[config.mk]
export PLATFORM = asap7
export DESIGN_NAME = instr_encoder
export DESIGN_NICKNAME = d
export VERILOG_FILES = /design/src/rtl/instr_encoder.sv
export SDC_FILE = /design/constraint.sdc
export NUM_CORES = 1
export LEC_CHECK = 0
export BUFFER_PORTS_ARGS = -buffer_cell BUFx2_ASAP7_75t_R
export CAP_MARGIN = 30
export CELL_PAD_IN_SITES_DETAIL_PLACEMENT = 0
export CELL_PAD_IN_SITES_GLOBAL_PLACEMENT = 1
export CORE_MARGIN = 1.2
export CORE_UTILIZATION = 43
export CORNER = TC
export DETAILED_ROUTE_END_ITERATION = 10
export GPL_ROUTABILITY_DRIVEN = 1
export PLACE_DENSITY = 0.84
export SLEW_MARGIN = 25
export SYNTH_ARGS = -nofsm -noshare
export SYNTH_HDL_FRONTEND = slang
export SYNTH_SLANG_ARGS = --single-unit
[constraint.sdc]
# times in ps, capacitances in fF
create_clock -name clk -period 480 [get_ports clk]
set_input_delay 96 -clock clk [delete_from_list [all_inputs] [get_ports clk]]
set_output_delay 96 -clock clk [all_outputs]
set_load 5 [all_outputs]
[src/rtl/instr_encoder.sv]
// instr_encoder: program loader that range-checks instruction field bundles,
// packs them into 16-bit ISA words and streams them into instruction memory
// at an auto-incrementing byte address.
//
// Handshake: a bundle transfers on a rising edge where in_valid and in_ready
// are both high. in_ready depends only on the FSM state (high in RUN), so one
// bundle can transfer every cycle. The result (write strobe or error pulse) is
// registered and appears in the cycle after the transfer edge.
module instr_encoder #(
    parameter int                ADDR_W     = 16,
    parameter logic [ADDR_W-1:0] LIMIT_ADDR = {{(ADDR_W-1){1'b1}}, 1'b0}
) (
    input  logic              clk,
    input  logic              rst_n,
    input  logic              start,
    input  logic [ADDR_W-1:0] base_addr,
    input  logic              in_valid,
    output logic              in_ready,
    input  logic [3:0]        in_opcode,
    input  logic [3:0]        in_rd,
    input  logic [3:0]        in_rs,
    input  logic [3:0]        in_rt,
    input  logic [2:0]        in_cond,
    input  logic [15:0]       in_imm,
    output logic              mem_wr_en,
    output logic [ADDR_W-1:0] mem_addr,
    output logic [15:0]       mem_wr_data,
    output logic              err,
    output logic [1:0]        err_code,
    output logic              busy,
    output logic              done,
    output logic [ADDR_W-1:0] word_count
);

    typedef enum logic [1:0] {
        S_IDLE = 2'd0,
        S_RUN  = 2'd1,
        S_DONE = 2'd2
    } state_t;

    localparam logic [1:0] E_NONE  = 2'b00;
    localparam logic [1:0] E_RANGE = 2'b01;
    localparam logic [1:0] E_ODD   = 2'b10;
    localparam logic [1:0] E_RED   = 2'b11;

    state_t            state_q, state_d;
    logic [ADDR_W-1:0] addr_q, addr_d;
    logic [ADDR_W-1:0] count_q, count_d;
    logic              wr_en_q, wr_en_d;
    logic [ADDR_W-1:0] maddr_q, maddr_d;
    logic [15:0]       wdata_q, wdata_d;
    logic              err_q, err_d;
    logic [1:0]        code_q, code_d;

    logic [15:0]        enc_word;
    logic [1:0]         enc_code;
    logic signed [15:0] imm_s;

    assign imm_s = in_imm;

    // Pack the bundle into an ISA word and classify it (E_NONE = writable).
    always_comb begin
        enc_word = 16'h0000;
        enc_code = E_NONE;
        case (in_opcode)
            4'h0, 4'h1, 4'h3, 4'h7: enc_word = {in_opcode, in_rd, in_rs, in_rt};
            4'h2: enc_code = E_RED;
            4'h4, 4'h5, 4'h6: begin
                if (imm_s < 16'sd0 || imm_s > 16'sd15) enc_code = E_RANGE;
                enc_word = {in_opcode, in_rd, in_rs, in_imm[3:0]};
            end
            4'h8: begin
                if (imm_s < -16'sd8 || imm_s > 16'sd7) enc_code = E_RANGE;
                enc_word = {in_opcode, in_rd, in_rs, in_imm[3:0]};
            end
            4'h9: begin
                if (imm_s < -16'sd8 || imm_s > 16'sd7) enc_code = E_RANGE;
                enc_word = {in_opcode, in_rt, in_rs, in_imm[3:0]};
            end
            4'hA, 4'hB: begin
                if (imm_s < 16'sd0 || imm_s > 16'sd255) enc_code = E_RANGE;
                enc_word = {in_opcode, in_rd, in_imm[7:0]};
            end
            4'hC: begin
                // Byte offset; the decoder shifts the stored field left by one.
                if (imm_s < -16'sd512 || imm_s > 16'sd510) enc_code = E_RANGE;
                else if (in_imm[0])                        enc_code = E_ODD;
                enc_word = {in_opcode, in_cond, in_imm[9:1]};
            end
            4'hD: enc_word = {in_opcode, in_cond, 1'b0, in_rs, 4'h0};
            4'hE: enc_word = {in_opcode, in_rd, 8'h00};
            default: enc_word = 16'hF000;
        endcase
    end

    // Next-state and registered-output logic for the load sequence.
    always_comb begin
        state_d = state_q;
        addr_d  = addr_q;
        count_d = count_q;
        wr_en_d = 1'b0;
        maddr_d = maddr_q;
        wdata_d = wdata_q;
        err_d   = 1'b0;
        code_d  = code_q;
        case (state_q)
            S_RUN: begin
                if (in_valid) begin
                    if (enc_code != E_NONE) begin
                        err_d  = 1'b1;
                        code_d = enc_code;
                    end else begin
                        wr_en_d = 1'b1;
                        maddr_d = addr_q;
                        wdata_d = enc_word;
                        count_d = count_q + ADDR_W'(1);
                        // The last legal word ends the load; the address does not wrap.
                        if (addr_q == LIMIT_ADDR) state_d = S_DONE;
                        else                      addr_d  = addr_q + ADDR_W'(2);
                        if (in_opcode == 4'hF) state_d = S_DONE;
                    end
                end
            end
            default: begin
                if (start) begin
                    state_d = S_RUN;
                    addr_d  = {base_addr[ADDR_W-1:1], 1'b0};
                    count_d = '0;
                end
            end
        endcase
    end

    // State and output registers; reset drops any in-flight write.
    always_ff @(posedge clk or negedge rst_n) begin
        if (!rst_n) begin
            state_q <= S_IDLE;
            addr_q  <= '0;
            count_q <= '0;
            wr_en_q <= 1'b0;
            maddr_q <= '0;
            wdata_q <= 16'h0000;
            err_q   <= 1'b0;
            code_q  <= 2'b00;
        end else begin
            state_q <= state_d;
            addr_q  <= addr_d;
            count_q <= count_d;
            wr_en_q <= wr_en_d;
            maddr_q <= maddr_d;
            wdata_q <= wdata_d;
            err_q   <= err_d;
            code_q  <= code_d;
        end
    end

    assign in_ready    = (state_q == S_RUN);
    assign busy        = (state_q == S_RUN);
    assign done        = (state_q == S_DONE);
    assign mem_wr_en   = wr_en_q;
    assign mem_addr    = maddr_q;
    assign mem_wr_data = wdata_q;
    assign err         = err_q;
    assign err_code    = code_q;
    assign word_count  = count_q;

endmodule

Word level (Yosys, flattened, before mapping)
Index checks and enable logic that the tools add are counted.
{ "word_totals": {"output_inout_bits": 55, "memories": 0, "mem_bits_rw": 0, "wordCells": 85, "latchBits": 0, "inputBits": 55, "regBits": 70, "rom_bits": 0} }
{ "op_classes": {"mux": 28, "n_shift": 0, "add_sub_neg": 2, "reduce_logical": 17, "n_bitwise": 1, "n_eq_ne": 22, "n_mul": 0, "div": 0, "magnitude_cmp": 7} }
{ "ops": {"columns": ["operator", "count"], "rows": [
  ["$mux W16", 9],
  ["$pmux W16 S8", 1],
  ["$eq A4 B4 Y1 const B", 8],
  ["$add A16 B1 Y16 const B", 1],
  ["$add A16 B2 Y16 const B", 1],
  ["$eq A16 B16 Y1 const B", 1],
  ["$eq A4 B3 Y1 const B", 4],
  ["$gt A16 B10 Y1 const B", 1],
  ["$gt A16 B4 Y1 const B", 1],
  ["$gt A16 B5 Y1 const B", 1],
  ["$gt A16 B9 Y1 const B", 1],
  ["$lt A16 B1 Y1 const B", 1],
  ["$lt A16 B10 Y1 const B", 1],
  ["$lt A16 B4 Y1 const B", 1],
  ["$mux W2", 8],
  ["$pmux W2 S5", 1],
  ["$mux W1", 9],
  ["$reduce_and A3 Y1", 3],
  ["$eq A4 B2 Y1 const B", 2],
  ["$reduce_and A4 Y1", 2],
  ["$reduce_or A4 Y1", 2],
  ["$ne A2 B2 Y1 const B", 3],
  ["$eq A4 B1 Y1 const B", 1],
  ["$logic_not A4 Y1", 1],
  ["8 further kinds", 13]
]} }

Logic depth before layout (Yosys ltp)
Gate-level depths: netlist of run 1.
{ "depth": {"word_depth": 8, "ltp_mapped": 11, "mapped_depth_nobuf": 8} }

Worst setup path after synthesis of run 1
Ideal clock, no wire load.
{ "synth_timing": {"kind": "input to register", "start": "in in_opcode[3]", "end": "reg count_q[5] (netlist: word_count[5])", "path_buffers": 4, "setup_slack_ps": 60.1, "arrival_time_ps": 391.3, "stages": 11, "required_time_ps": 451.4, "cell_sequence": "BUFx2 > INVx1 > OR4x1 > AO221x1 > AND4x1 > BUFx3 > NAND3x1 > BUFx2 > BUFx2 > NAND2x1 > OAI21x1"} }
{ "synth_via": {"elab_chain_len": 6} }
{ "synth_lines": {"columns": ["element", "line", "rtl"], "rows": [
  ["start: declaration", "19", "input logic [3:0] in_opcode,"],
  ["$eq A4 B3 Y1 or $eq A4 B4 Y1 (tied branches)", "65", "case (in_opcode)"],
  ["$reduce_or A3 Y1, or another cell as far along", "65", null],
  ["$pmux W2 S5 *", "65", null],
  ["$reduce_bool A2 Y1 *", "109", "if (enc_code != E_NONE) begin"],
  ["$ne A2 B2 Y1 (no line) *", null, null],
  ["$reduce_and A3 Y1 (no line) *", null, null],
  ["end signal: assignment", "148", "count_q <= count_d;"],
  ["end: declaration", "48", "logic [ADDR_W-1:0] count_q, count_d;"]
]} }
Every way passes the cells marked *; elsewhere a longest branch is shown, timed or not.
A chain may end at the register's enable or synchronous reset.

Worst setup path in the final report of run 1
{ "layout_timing": {"start": "reg count_q[1] (netlist: word_count[1])", "end": "reg count_q[15] (netlist: word_count[15])"} }
{ "layout_via": {"elab_chain_len": 4} }
{ "layout_lines": {"columns": ["element", "line", "rtl"], "rows": [
  ["$add A16 B1 Y16", "116", "count_d = count_q + ADDR_W'(1);"],
  ["$mux W16", "109", null],
  ["$mux W16", "108", "if (in_valid) begin"],
  ["$mux W16", "106", "case (state_q)"]
]} }
No other way between the ends. The select of a mux whose other input is x is not followed.

==> metrics.md, run 1 <==
| Metric | Value |
|---|---|
| Cts hold-fix bufs | 0 |
| Max incr delay on CP | just under 80 ps |
| Hpwl dp | about 1.1 mm |
| Ratio of cells with drive above 1 in the final layout | 34.7% |
| Number of global-route vias before repair | approximately 5,000 |
| Detail Route M3 WL | 726 um |
| Number of DRC markers in iteration 0 | 110 |
| Most frequent cells after synthesis | 80 x INVx1, 68 x DFFASRHQNx1, 35 x AO21x1, 35 x OA21x2, 28 x AND3x1 |
| Overflow after GRT | 0 |
| Top-count cell post-synth | INVx1 |
| CP startpoint | word_count[1] |
| Critical Path End | word_count[15] |
| Clock Latency Late Sink | 64 ps |
| LEAKAGE | 54.9 nW |
| DIE AREA | 206 um2 |
| Final #Nets | between 600 and 700 |
| Tmin final | 419 ps |
| Reg2reg start | word_count[1] |
| Cell Area, Synth | 61.6 um2 |
| Crit-path slowest cell | DFFASRHQNx1 |
| Post-CTS Setup Repair Bufs | 0 |
| Ports | 110 |
| Vias | 5,143 |
| Yosys top cell by area | DFFASRHQNx1 |
| Synth top area cells | DFFASRHQNx1 42%, OA21x2 5.8%, INVx1 5.7% |
| Synth Flop Type | DFFASRHQNx1 |
| CORE AREA | 138 um2 |
| Seq cells post-synth | 68 |
| M2 Wirelength | about 550 um |
| FF-to-FF setup slack | 61 ps |
| Area grow syn2layout | 22.9% |
| FP Rows | 43 |
| Avg Cell Area, Syn | between 0.1 and 0.15 um2 |
| GRT Overall Usage | under 10% |
| Post-synthesis cell type count | 33 |
| Number of routed nets with antenna violations | 0 |
| Initial Util | 44.6% |
| CP max FO | 7 |
| PwrDens | 10,600 nW/um2 |
| Fin. max-slew vios | 0 |
| Max_cap viols | 0 |
| Root Buffer | BUFx4 |
| H-Tree Level Count | 3 |
| M4 WL | 126 um |
| VDD IR max | approximately 3.6 mV |
| FFs w/ async S/R, synth | 100% |
| CTS Buffer Depth | 2 |
| First-pass GRT wire length | roughly 2.4 mm |
| Worst R2R End | word_count[15] |
| Wirelength, routed | around 1.5 mm |
| Ordered list of cells on the worst path | OR4x2 -> OR5x1 -> OR4x1 -> OR4x1 -> OR2x2 -> OA211x2 -> OR3x1 |
| Crit path top cell by count | OR4x1 |
| Post-synth top area share | 41.9% |
| Fin crit share | between 80 and 90% |
| Clk_skew | 4.74 ps |
| Port Buffers | 107 |
| Status | completed |
| Startpoint types | flop |
| GPL Wtd Cong | around 0.55 |
| Synth Warn # | 1 |
| Remaining DRCs | 0 |
| Worst Tran Pin Value | 199 ps |
| Hold crit path type | primary input to flop |
| Die Width | 14.4 um |
| Die height | between 10 and 15 um |
| Synthesized instance count | 471 |
| Final setup fails | 0 |
| Sequential share of the synthesized area | between 40% and 50% |
| FILL cells | 822 |
| Average wire per standard cell | 2.04 um |
| Ant. Diodes | 0 |
| Post-CTS resize count | 0 |
| Critical path capture point type | flop |
| CTS tree | built |
| Slew Limit Headroom | 37.8% |
| CTS sink count | a little under 70 |
| R2r worst-path depth | 7 |
| Critical path class | flop to flop |
| Worst-path clk slew | 24 ps |
| Largest net degree at the start of global routing | 40 |
| Via density | 7.04 |
| F_max | between 2000 and 2500 MHz |
| Number of hold violations in the final report | 0 |
| Setup TNS | 0 ps |
| RSZ-0062 raised after global routing | no |
| TritonCTS Buffers | 9 |
| Data arrival time of the critical path | 480 ps |
| Critical Path RT | roughly 540 ps |
| Hold_ws | 55.7 ps |
| DRT Pass-1 Iters | 2 |
-- worst min-delay path by stage --
stage	start	to	slack [ps]	cells past startpoint
floorplan	err_code[0]	err_code[0]	55	1
global placement	err_code[0]	err_code[0]	57	1
detailed placement	err_code[0]	err_code[0]	57	1
CTS	base_addr[1]	addr_q[1]	53	2
global route	base_addr[1]	addr_q[1]	51	2
finish	base_addr[1]	addr_q[1]	56	2
-- critical path: cells and delay by family, from the launching register on --
family / cells / cell delay, ps
DFF: 1 / 78
and+or+nand+nor: 6 / 304
AOI/OAI and AO/OA: 1 / 31
-- flip-flops by register name, summed over array words and instances, names as in the netlist --
| register | flops |
|---|---|
| mem_wr_data | 16 |
| err | 1 |
| addr_q | 15 |
| word_count | 16 |
| mem_addr | 15 |
| state_q | 2 |
| mem_wr_en | 1 |
| err_code | 2 |
-- cell usage in the layout, fill, tap and decap left out, types with 2 or more instances in the layout --
cell type,instances
TIEHIx1,68
AO21x1,35
AOI211x1,2
AOI21x1,9
AO22x1,6
NAND3x1,2
NOR2x1,10
OR3x1,23
OA211x2,5
AO222x2,6
BUFx10,2
NAND2x1,27
AO33x2,2
AND2x2,19
BUFx3,7
DFFASRHQNx1,68
OA21x2,35
AND3x1,28
BUFx2,107
AO221x1,11
NOR3x1,2
OAI21x1,13
OR4x1,11
BUFx4,9
OR5x1,3
INVx4,2
AO32x1,15
AND4x1,7
INVx1,79
OR2x2,21
-- stage by stage --
stage          utilization [%]  cell area [um2]  cells  total power, W  worst slack, ps
2_1_floorplan                -             64.5    538        0.000594             60.1
3_3_place_gp              53.5             73.8    715        0.000678             47.4
3_5_place_dp              53.5             73.8    715        0.000683             44.7
4_1_cts                   54.8             75.6    731        0.000808             62.9
5_1_grt                   54.8             75.6    731        0.000834             52.0
6_report                  54.8             75.6    731        0.000804             60.9
-- routing by layer --
metal	vias to the layer above	part of all wire [%]	global-route usage, %
M4	82	8.5	2.46
M5	0	5.8	4.27
M7	-	0	0
M1	1914	-	-
M3	312	49	17.8
M6	0	0	0
M2	2835	37	18.8
-- report_power, final --
part / internal (W) / switching [W]
Clock: 0.0000620 / 0.0000652
Sequential: 0.000234 / 0.0000399
Combinational: 0.000169 / 0.000235
-- cell type report --
type                    instances  area (um2)  area share (%)
flip-flops and latches         68        25.8            34.1
repair buffers                115        8.56            11.3
well taps                      86        2.51            3.32
tie cells                      69        3.02            3.99
multi-input cells             297        30.4            40.2
clock inverters                 4       0.350           0.463
clock buffers                  12        1.50            1.99
inverters                      80        3.51            4.65
-- logic make-up after synthesis --
logic type	count (synthesis)	share of synthesized area, %
adders and majority gates	1	0.213
DFF	68	41.9
AOI/OAI and AO/OA	141	26.0
other	2	0.142
buffers and inverters	104	8.60
and+or+nand+nor	155	23.2
No activity file was read; power rests on OpenSTA's default activity.
==> run 2: changes to the inputs <==
--- a/config.mk
+++ b/config.mk
@@ -9,12 +9,13 @@
 export CAP_MARGIN = 30
 export CELL_PAD_IN_SITES_DETAIL_PLACEMENT = 0
 export CELL_PAD_IN_SITES_GLOBAL_PLACEMENT = 1
+export CORE_ASPECT_RATIO = 0.7
 export CORE_MARGIN = 1.2
 export CORE_UTILIZATION = 43
 export CORNER = TC
 export DETAILED_ROUTE_END_ITERATION = 10
 export GPL_ROUTABILITY_DRIVEN = 1
-export PLACE_DENSITY = 0.84
+export PLACE_DENSITY = 0.88
 export SLEW_MARGIN = 25
 export SYNTH_ARGS = -nofsm -noshare
 export SYNTH_HDL_FRONTEND = slang
==> run 2 against run 1 <==
Net effect: cell count down 1.9%; hold slack got worse by 12 ps; clock-buffer cell count unchanged; sequential cell count stayed put; clock skew down 0.37 ps; utilization shrank 0.21 points; sequential power about the same; register-to-register slack worse by 3 ps; global-route usage decreased by 0.23 points; combinational power about the same; first-iteration DRC count up 41%; largest cell class unchanged; largest power group unchanged; highest routed layer unchanged.
==> metrics.md, run 2 (synthesis gave the netlist of run 1 again) <==
| Metric | Value |
|---|---|
| Status | completed |
| Data arrival time of the critical path | about 480 ps |
| Hold crit path type | primary input to async pin |
| Ratio of cells with drive above 1 in the final layout | 34.7% |
| DRT Pass-1 Iters | 4 |
| Worst Tran Pin Value | 145 ps |
| CTS sink count | 68 |
| Setup TNS | 0 ps |
| Average wire per standard cell | 2.04 um |
| Largest net degree at the start of global routing | 69 |
| Total Power | 0.000805 W |
| Die height | 12.4 um |
| FP Rows | 36 |
| Root Buffer | BUFx4 |
| Crit-path slowest cell | DFFASRHQNx1 |
| Ant. Diodes | 0 |
| VDD IR max | 2.71 mV |
| Worst-path clk slew | 24 ps |
| Wirelength, routed | 1.46 mm |
| Port Buffers | 107 |
| Via density | 7.30 |
| Post-CTS resize count | 0 |
| H-Tree Level Count | 3 |
| Initial Util | between 40% and 50% |
| GPL Wtd Cong | 0.578 |
| Tmin final | 422 ps |
| F_max | roughly 2400 MHz |
| CTS tree | built |
| Max incr delay on CP | 78 ps |
| Clock Latency Late Sink | 63 ps |
| Part of the power in registers | 34.0% |
| Most frequent cells in the layout | 107 x BUFx2, 79 x INVx1, 68 x DFFASRHQNx1, 68 x TIEHIx1 |
| Post-layout util | 54.6% |
| Critical path class | flop to flop |
| First-pass GRT wire length | around 2.3 mm |
| Post-Place Cells | 699 |
| Number of routed nets with antenna violations | 0 |
| Number of hold violations in the final report | 0 |
| Vias | 5,231 |
| Startpoint types | flop |
| Crit path top cell by count | OR4x1 |
| Ordered list of cells on the worst path | OR4x2 -> OR5x1 -> OR4x1 -> OR4x1 -> OR2x2 -> OA211x2 -> OR3x1 |
| Ports | 110 |
| Max_cap viols | 0 |
| Final setup fails | 0 |
| Final #Nets | 695 |
| Switch share | 42.2% |
| Slew Limit Headroom | 54.7% |
| Commonest non-fill, non-tap cell in the layout | BUFx2 |
| Critical Path RT | 537 ps |
| Combinational Power Share | between 50% and 60% |
| Clock share of power | between 15 and 20% |
| Int Power | 0.000465 W |
| GRT Overall Usage | 8.63% |
| Number of global-route vias before repair | ~4,900 |
| DIE AREA | between 200 and 250 um2 |
| RSZ-0062 raised after global routing | no |
| TritonCTS Buffers | 9 |
| CTS Buffer Depth | 2 |
| Die Width | 16.7 um |
| Switch Pwr | 0.000339 W |
| Fin crit share | 87.9% |
| Fin. max-slew vios | 0 |
| Critical path capture point type | flop |
| Area grow syn2layout | 23.0% |
| Number of DRC markers in iteration 0 | 155 |
| Remaining DRCs | 0 |
| Hpwl dp | roughly 1.1 mm |
| CP max FO | 7 |
| PwrDens | 10,600 nW/um2 |
| LEAKAGE | 55.7 nW |
| CORE AREA | ~140 um2 |
| Cts hold-fix bufs | 0 |
| FILL cells | 778 |
| Non-filler cells, final | 717 |
| Clk_skew | approximately 4.4 ps |
| Overflow after GRT | 0 |
| Post-CTS Setup Repair Bufs | 0 |
run 2: critical path: cells and delay by family (launching register included):
kind            cells  cell delay [ps]
compound gates      1               32
flops               1               78
simple gates        6              303
run 2: metal layers:
| metal | track usage [%] | wire (um) | vias up |
|---|---|---|---|
| M1 | - | - | 1914 |
| M2 | 20.0 | 552 | 2819 |
| M3 | 16.1 | 662 | 411 |
| M4 | 3.30 | 172 | 87 |
| M5 | 3.03 | 75 | 0 |
| M6 | 0 | 0 | 0 |
| M7 | 0 | 0 | - |
run 2: power groups by stage:
stage	combinational, W	sequential (W)	clock (W)
after floorplan	0.000323	0.000270	0
after global placement	0.000400	0.000277	0
after detailed placement	0.000404	0.000278	0
after CTS	0.000405	0.000274	0.000128
after global routing	0.000425	0.000277	0.000133
final	0.000406	0.000274	0.000125
run 2: final timing paths:
kind / start / to / slack (ps) / cells after the start
max reg2reg: word_count[1] / word_count[15] / 58 / 7
min in group clk: err_code[0] / err_code[0] / 56 / 1
max in group asynchronous: rst_n / mem_wr_data[13] / 334 / 4
min reg2reg: err_code[0] / err_code[0] / 56 / 1
max: word_count[1] / word_count[15] / 58 / 7
min: rst_n / mem_addr[11] / 43 / 2
run 2: cell type report:
type | count | area (um2) | area share (%)
Clock buffer | 12 | 1.50 | 1.98
Tie cell | 69 | 3.02 | 3.99
Clock inverter | 4 | 0.350 | 0.462
Multi-Input combinational cell | 297 | 30.4 | 40.2
Sequential cell | 68 | 25.8 | 34.1
Inverter | 80 | 3.51 | 4.64
Tap cell | 72 | 2.10 | 2.77
Timing Repair Buffer | 115 | 9.03 | 11.9
run 2: per-stage QoR:
| step | hold WS, ps | cell area (um2) | setup slack (ps) |
|---|---|---|---|
| after global placement | 56.6 | 73.2 | 34.5 |
| after detailed placement | 57.1 | 73.2 | 32.4 |
| after floorplan | 54.7 | 64.5 | 60.1 |
| after global routing | 41.6 | 75.7 | 50.8 |
| final | 43.2 | 75.7 | 58.3 |
| after CTS | 54.5 | 75.0 | 61.0 |
==> run 3: changes to the inputs <==
==> constraint.sdc (replaced) <==
# times in ps, capacitances in fF
create_clock -name clk -period 480 [get_ports clk]
set_input_delay 24 -clock clk [delete_from_list [all_inputs] [get_ports clk]]
set_output_delay 24 -clock clk [all_outputs]
set_load 5 [all_outputs]
==> run 3 against run 2 <==
Net effect: largest cell class unchanged; via count increased by 1.8%; largest power group unchanged; clock power about the same; register-to-register slack improved by 5 ps; design area increased by 1.0%; utilization increased by 0.57 points; wire length increased by 3.5%; global-route usage increased by 0.12 points.
==> metrics.md, run 3 (synthesis gave the netlist of run 1 again) <==
| Metric | Value |
|---|---|
| Vias | 5,324 |
| FF-to-FF setup slack | 63 ps |
| Clk_skew | 3.79 ps |
| Critical path class | flop to flop |
| FP Rows | 36 |
| Clock Latency Late Sink | 63 ps |
| Total Power | 0.000809 W |
| Critical Path End | word_count[15] |
| Wirelength, routed | 1.51 mm |
| Critical Path RT | 537 ps |
| Ports | 110 |
| Post-CTS resize count | 0 |
| R2r worst-path depth | 7 |
| VDD IR max | roughly 2.5 mV |
| PwrDens | about 11,000 nW/um2 |
| Worst Hold Launch | base_addr[2] |
| Remaining DRCs | 0 |
| TritonCTS Buffers | 9 |
| LEAKAGE | 56.2 nW |
| Hpwl dp | around 1.1 mm |
| Area grow syn2layout | 24.2% |
| Status | completed |
| Number of global-route vias before repair | 4,839 |
| Final setup margin | approximately 63 ps |
| Max_cap viols | 0 |
| F_max | roughly 2400 MHz |
| Reg2reg start | word_count[1] |
| CORE AREA | 139 um2 |
| CTS sink count | between 60 and 70 |
| Commonest non-fill, non-tap cell in the layout | BUFx2 |
| Worst R2R End | word_count[15] |
| Overflow after GRT | 0 |
| First-pass GRT wire length | 2.37 mm |
| Via density | 7.29 |
| RSZ-0062 raised after global routing | no |
| Fin. max-slew vios | 0 |
| Die height | roughly 12 um |
| CP startpoint | word_count[1] |
| Post-CTS Setup Repair Bufs | 0 |
| GPL Wtd Cong | 0.574 |
| Hold_ws | 2.35 ps |
| Detail Route M3 WL | 696 um |
| Die Width | 16.7 um |
| M2 Wirelength | 573 um |
| Slew Limit Headroom | 55.2% |
| Cts hold-fix bufs | 11 |
| Root Buffer | BUFx4 |
| Worst Tran Pin Value | 143 ps |
| Fin crit share | 86.8% |
| Number of hold violations in the final report | 0 |
| Initial Util | 44.4% |
| Ratio of cells with drive above 1 in the final layout | 36.0% |
| Number of DRC markers in iteration 0 | 140 |
| Worst-path clk slew | 23 ps |
| CP max FO | 7 |
| H-Tree Level Count | 3 |
| Number of routed nets with antenna violations | 0 |
| Port Buffers | 107 |
| Average wire per standard cell | 2.07 um |
| Largest net degree at the start of global routing | 46 |
| DIE AREA | 207 um2 |
| Place WS | 71.6 ps |
| Startpoint types | flop |
| Setup TNS | 0 ps |
| GRT Overall Usage | 8.74% |
| Hold crit path type | primary input to flop |
| Critical path capture point type | flop |
| CTS Buffer Depth | 2 |
| Post-layout util | 55.2% |
| Final setup fails | 0 |
| M4 WL | 170 um |
| Most frequent cells in the layout | 121 x BUFx2, 79 x INVx1, 68 x DFFASRHQNx1, 68 x TIEHIx1 |
| Final #Nets | ~710 |
| Ant. Diodes | 0 |
| Tmin final | between 400 and 500 ps |
| Data arrival time of the critical path | 474 ps |
| CTS tree | built |
| DRT Pass-1 Iters | 4 |
-- run 3: final cells by class --
class,instances,area (um2)
Multi-Input combinational cell,297,30.4
Sequential cell,68,25.8
Inverter,80,3.51
Fill cell,775,62.1
Clock buffer,12,1.50
Clock inverter,4,0.350
Timing Repair Buffer,128,9.81
Tap cell,72,2.10
Tie cell,69,3.02
-- run 3: stage by stage --
stage / std cells / instance area, um2
CTS: 725 / 75.8
global placement: 698 / 73.1
detailed placement: 698 / 73.1
finish: 730 / 76.5
floorplan: 538 / 64.5
global route: 730 / 76.5
-- run 3: routing by layer --
layer	global-route usage [%]	share of wire [%]
M6	0	0
M4	3.45	11
M5	2.73	4.8
M7	0	0
M2	20.1	38
M3	16.6	46
-- run 3: worst max-delay path: stages, from the launching register on --
cell	delay, ps
DFFASRHQNx1	77
OR4x2	63
OR5x1	70
OR4x1	62
OR4x1	51
OR2x2	27
OA211x2	30
OR3x1	28
-- run 3: how the worst min path moves through the flow --
stage | slack, ps | cells past startpoint | endpoint
2_1_floorplan | 3 | 0 | addr_q[10]
3_3_place_gp | 53 | 2 | addr_q[1]
3_5_place_dp | 53 | 2 | addr_q[1]
4_1_cts | 0.2 | 4 | addr_q[2]
5_1_grt | 0.8 | 4 | addr_q[2]
6_report | 2 | 4 | addr_q[2]
-- run 3: power by group --
part | switching [W] | leakage, nW | internal [W] | total, W
sequential | 0.0000404 | 11.9 | 0.000234 | 0.000274
combinational | 0.000237 | 41.9 | 0.000170 | 0.000408
clock | 0.0000650 | 2.34 | 0.0000621 | 0.000127
total | 0.000343 | 56.2 | 0.000466 | 0.000809
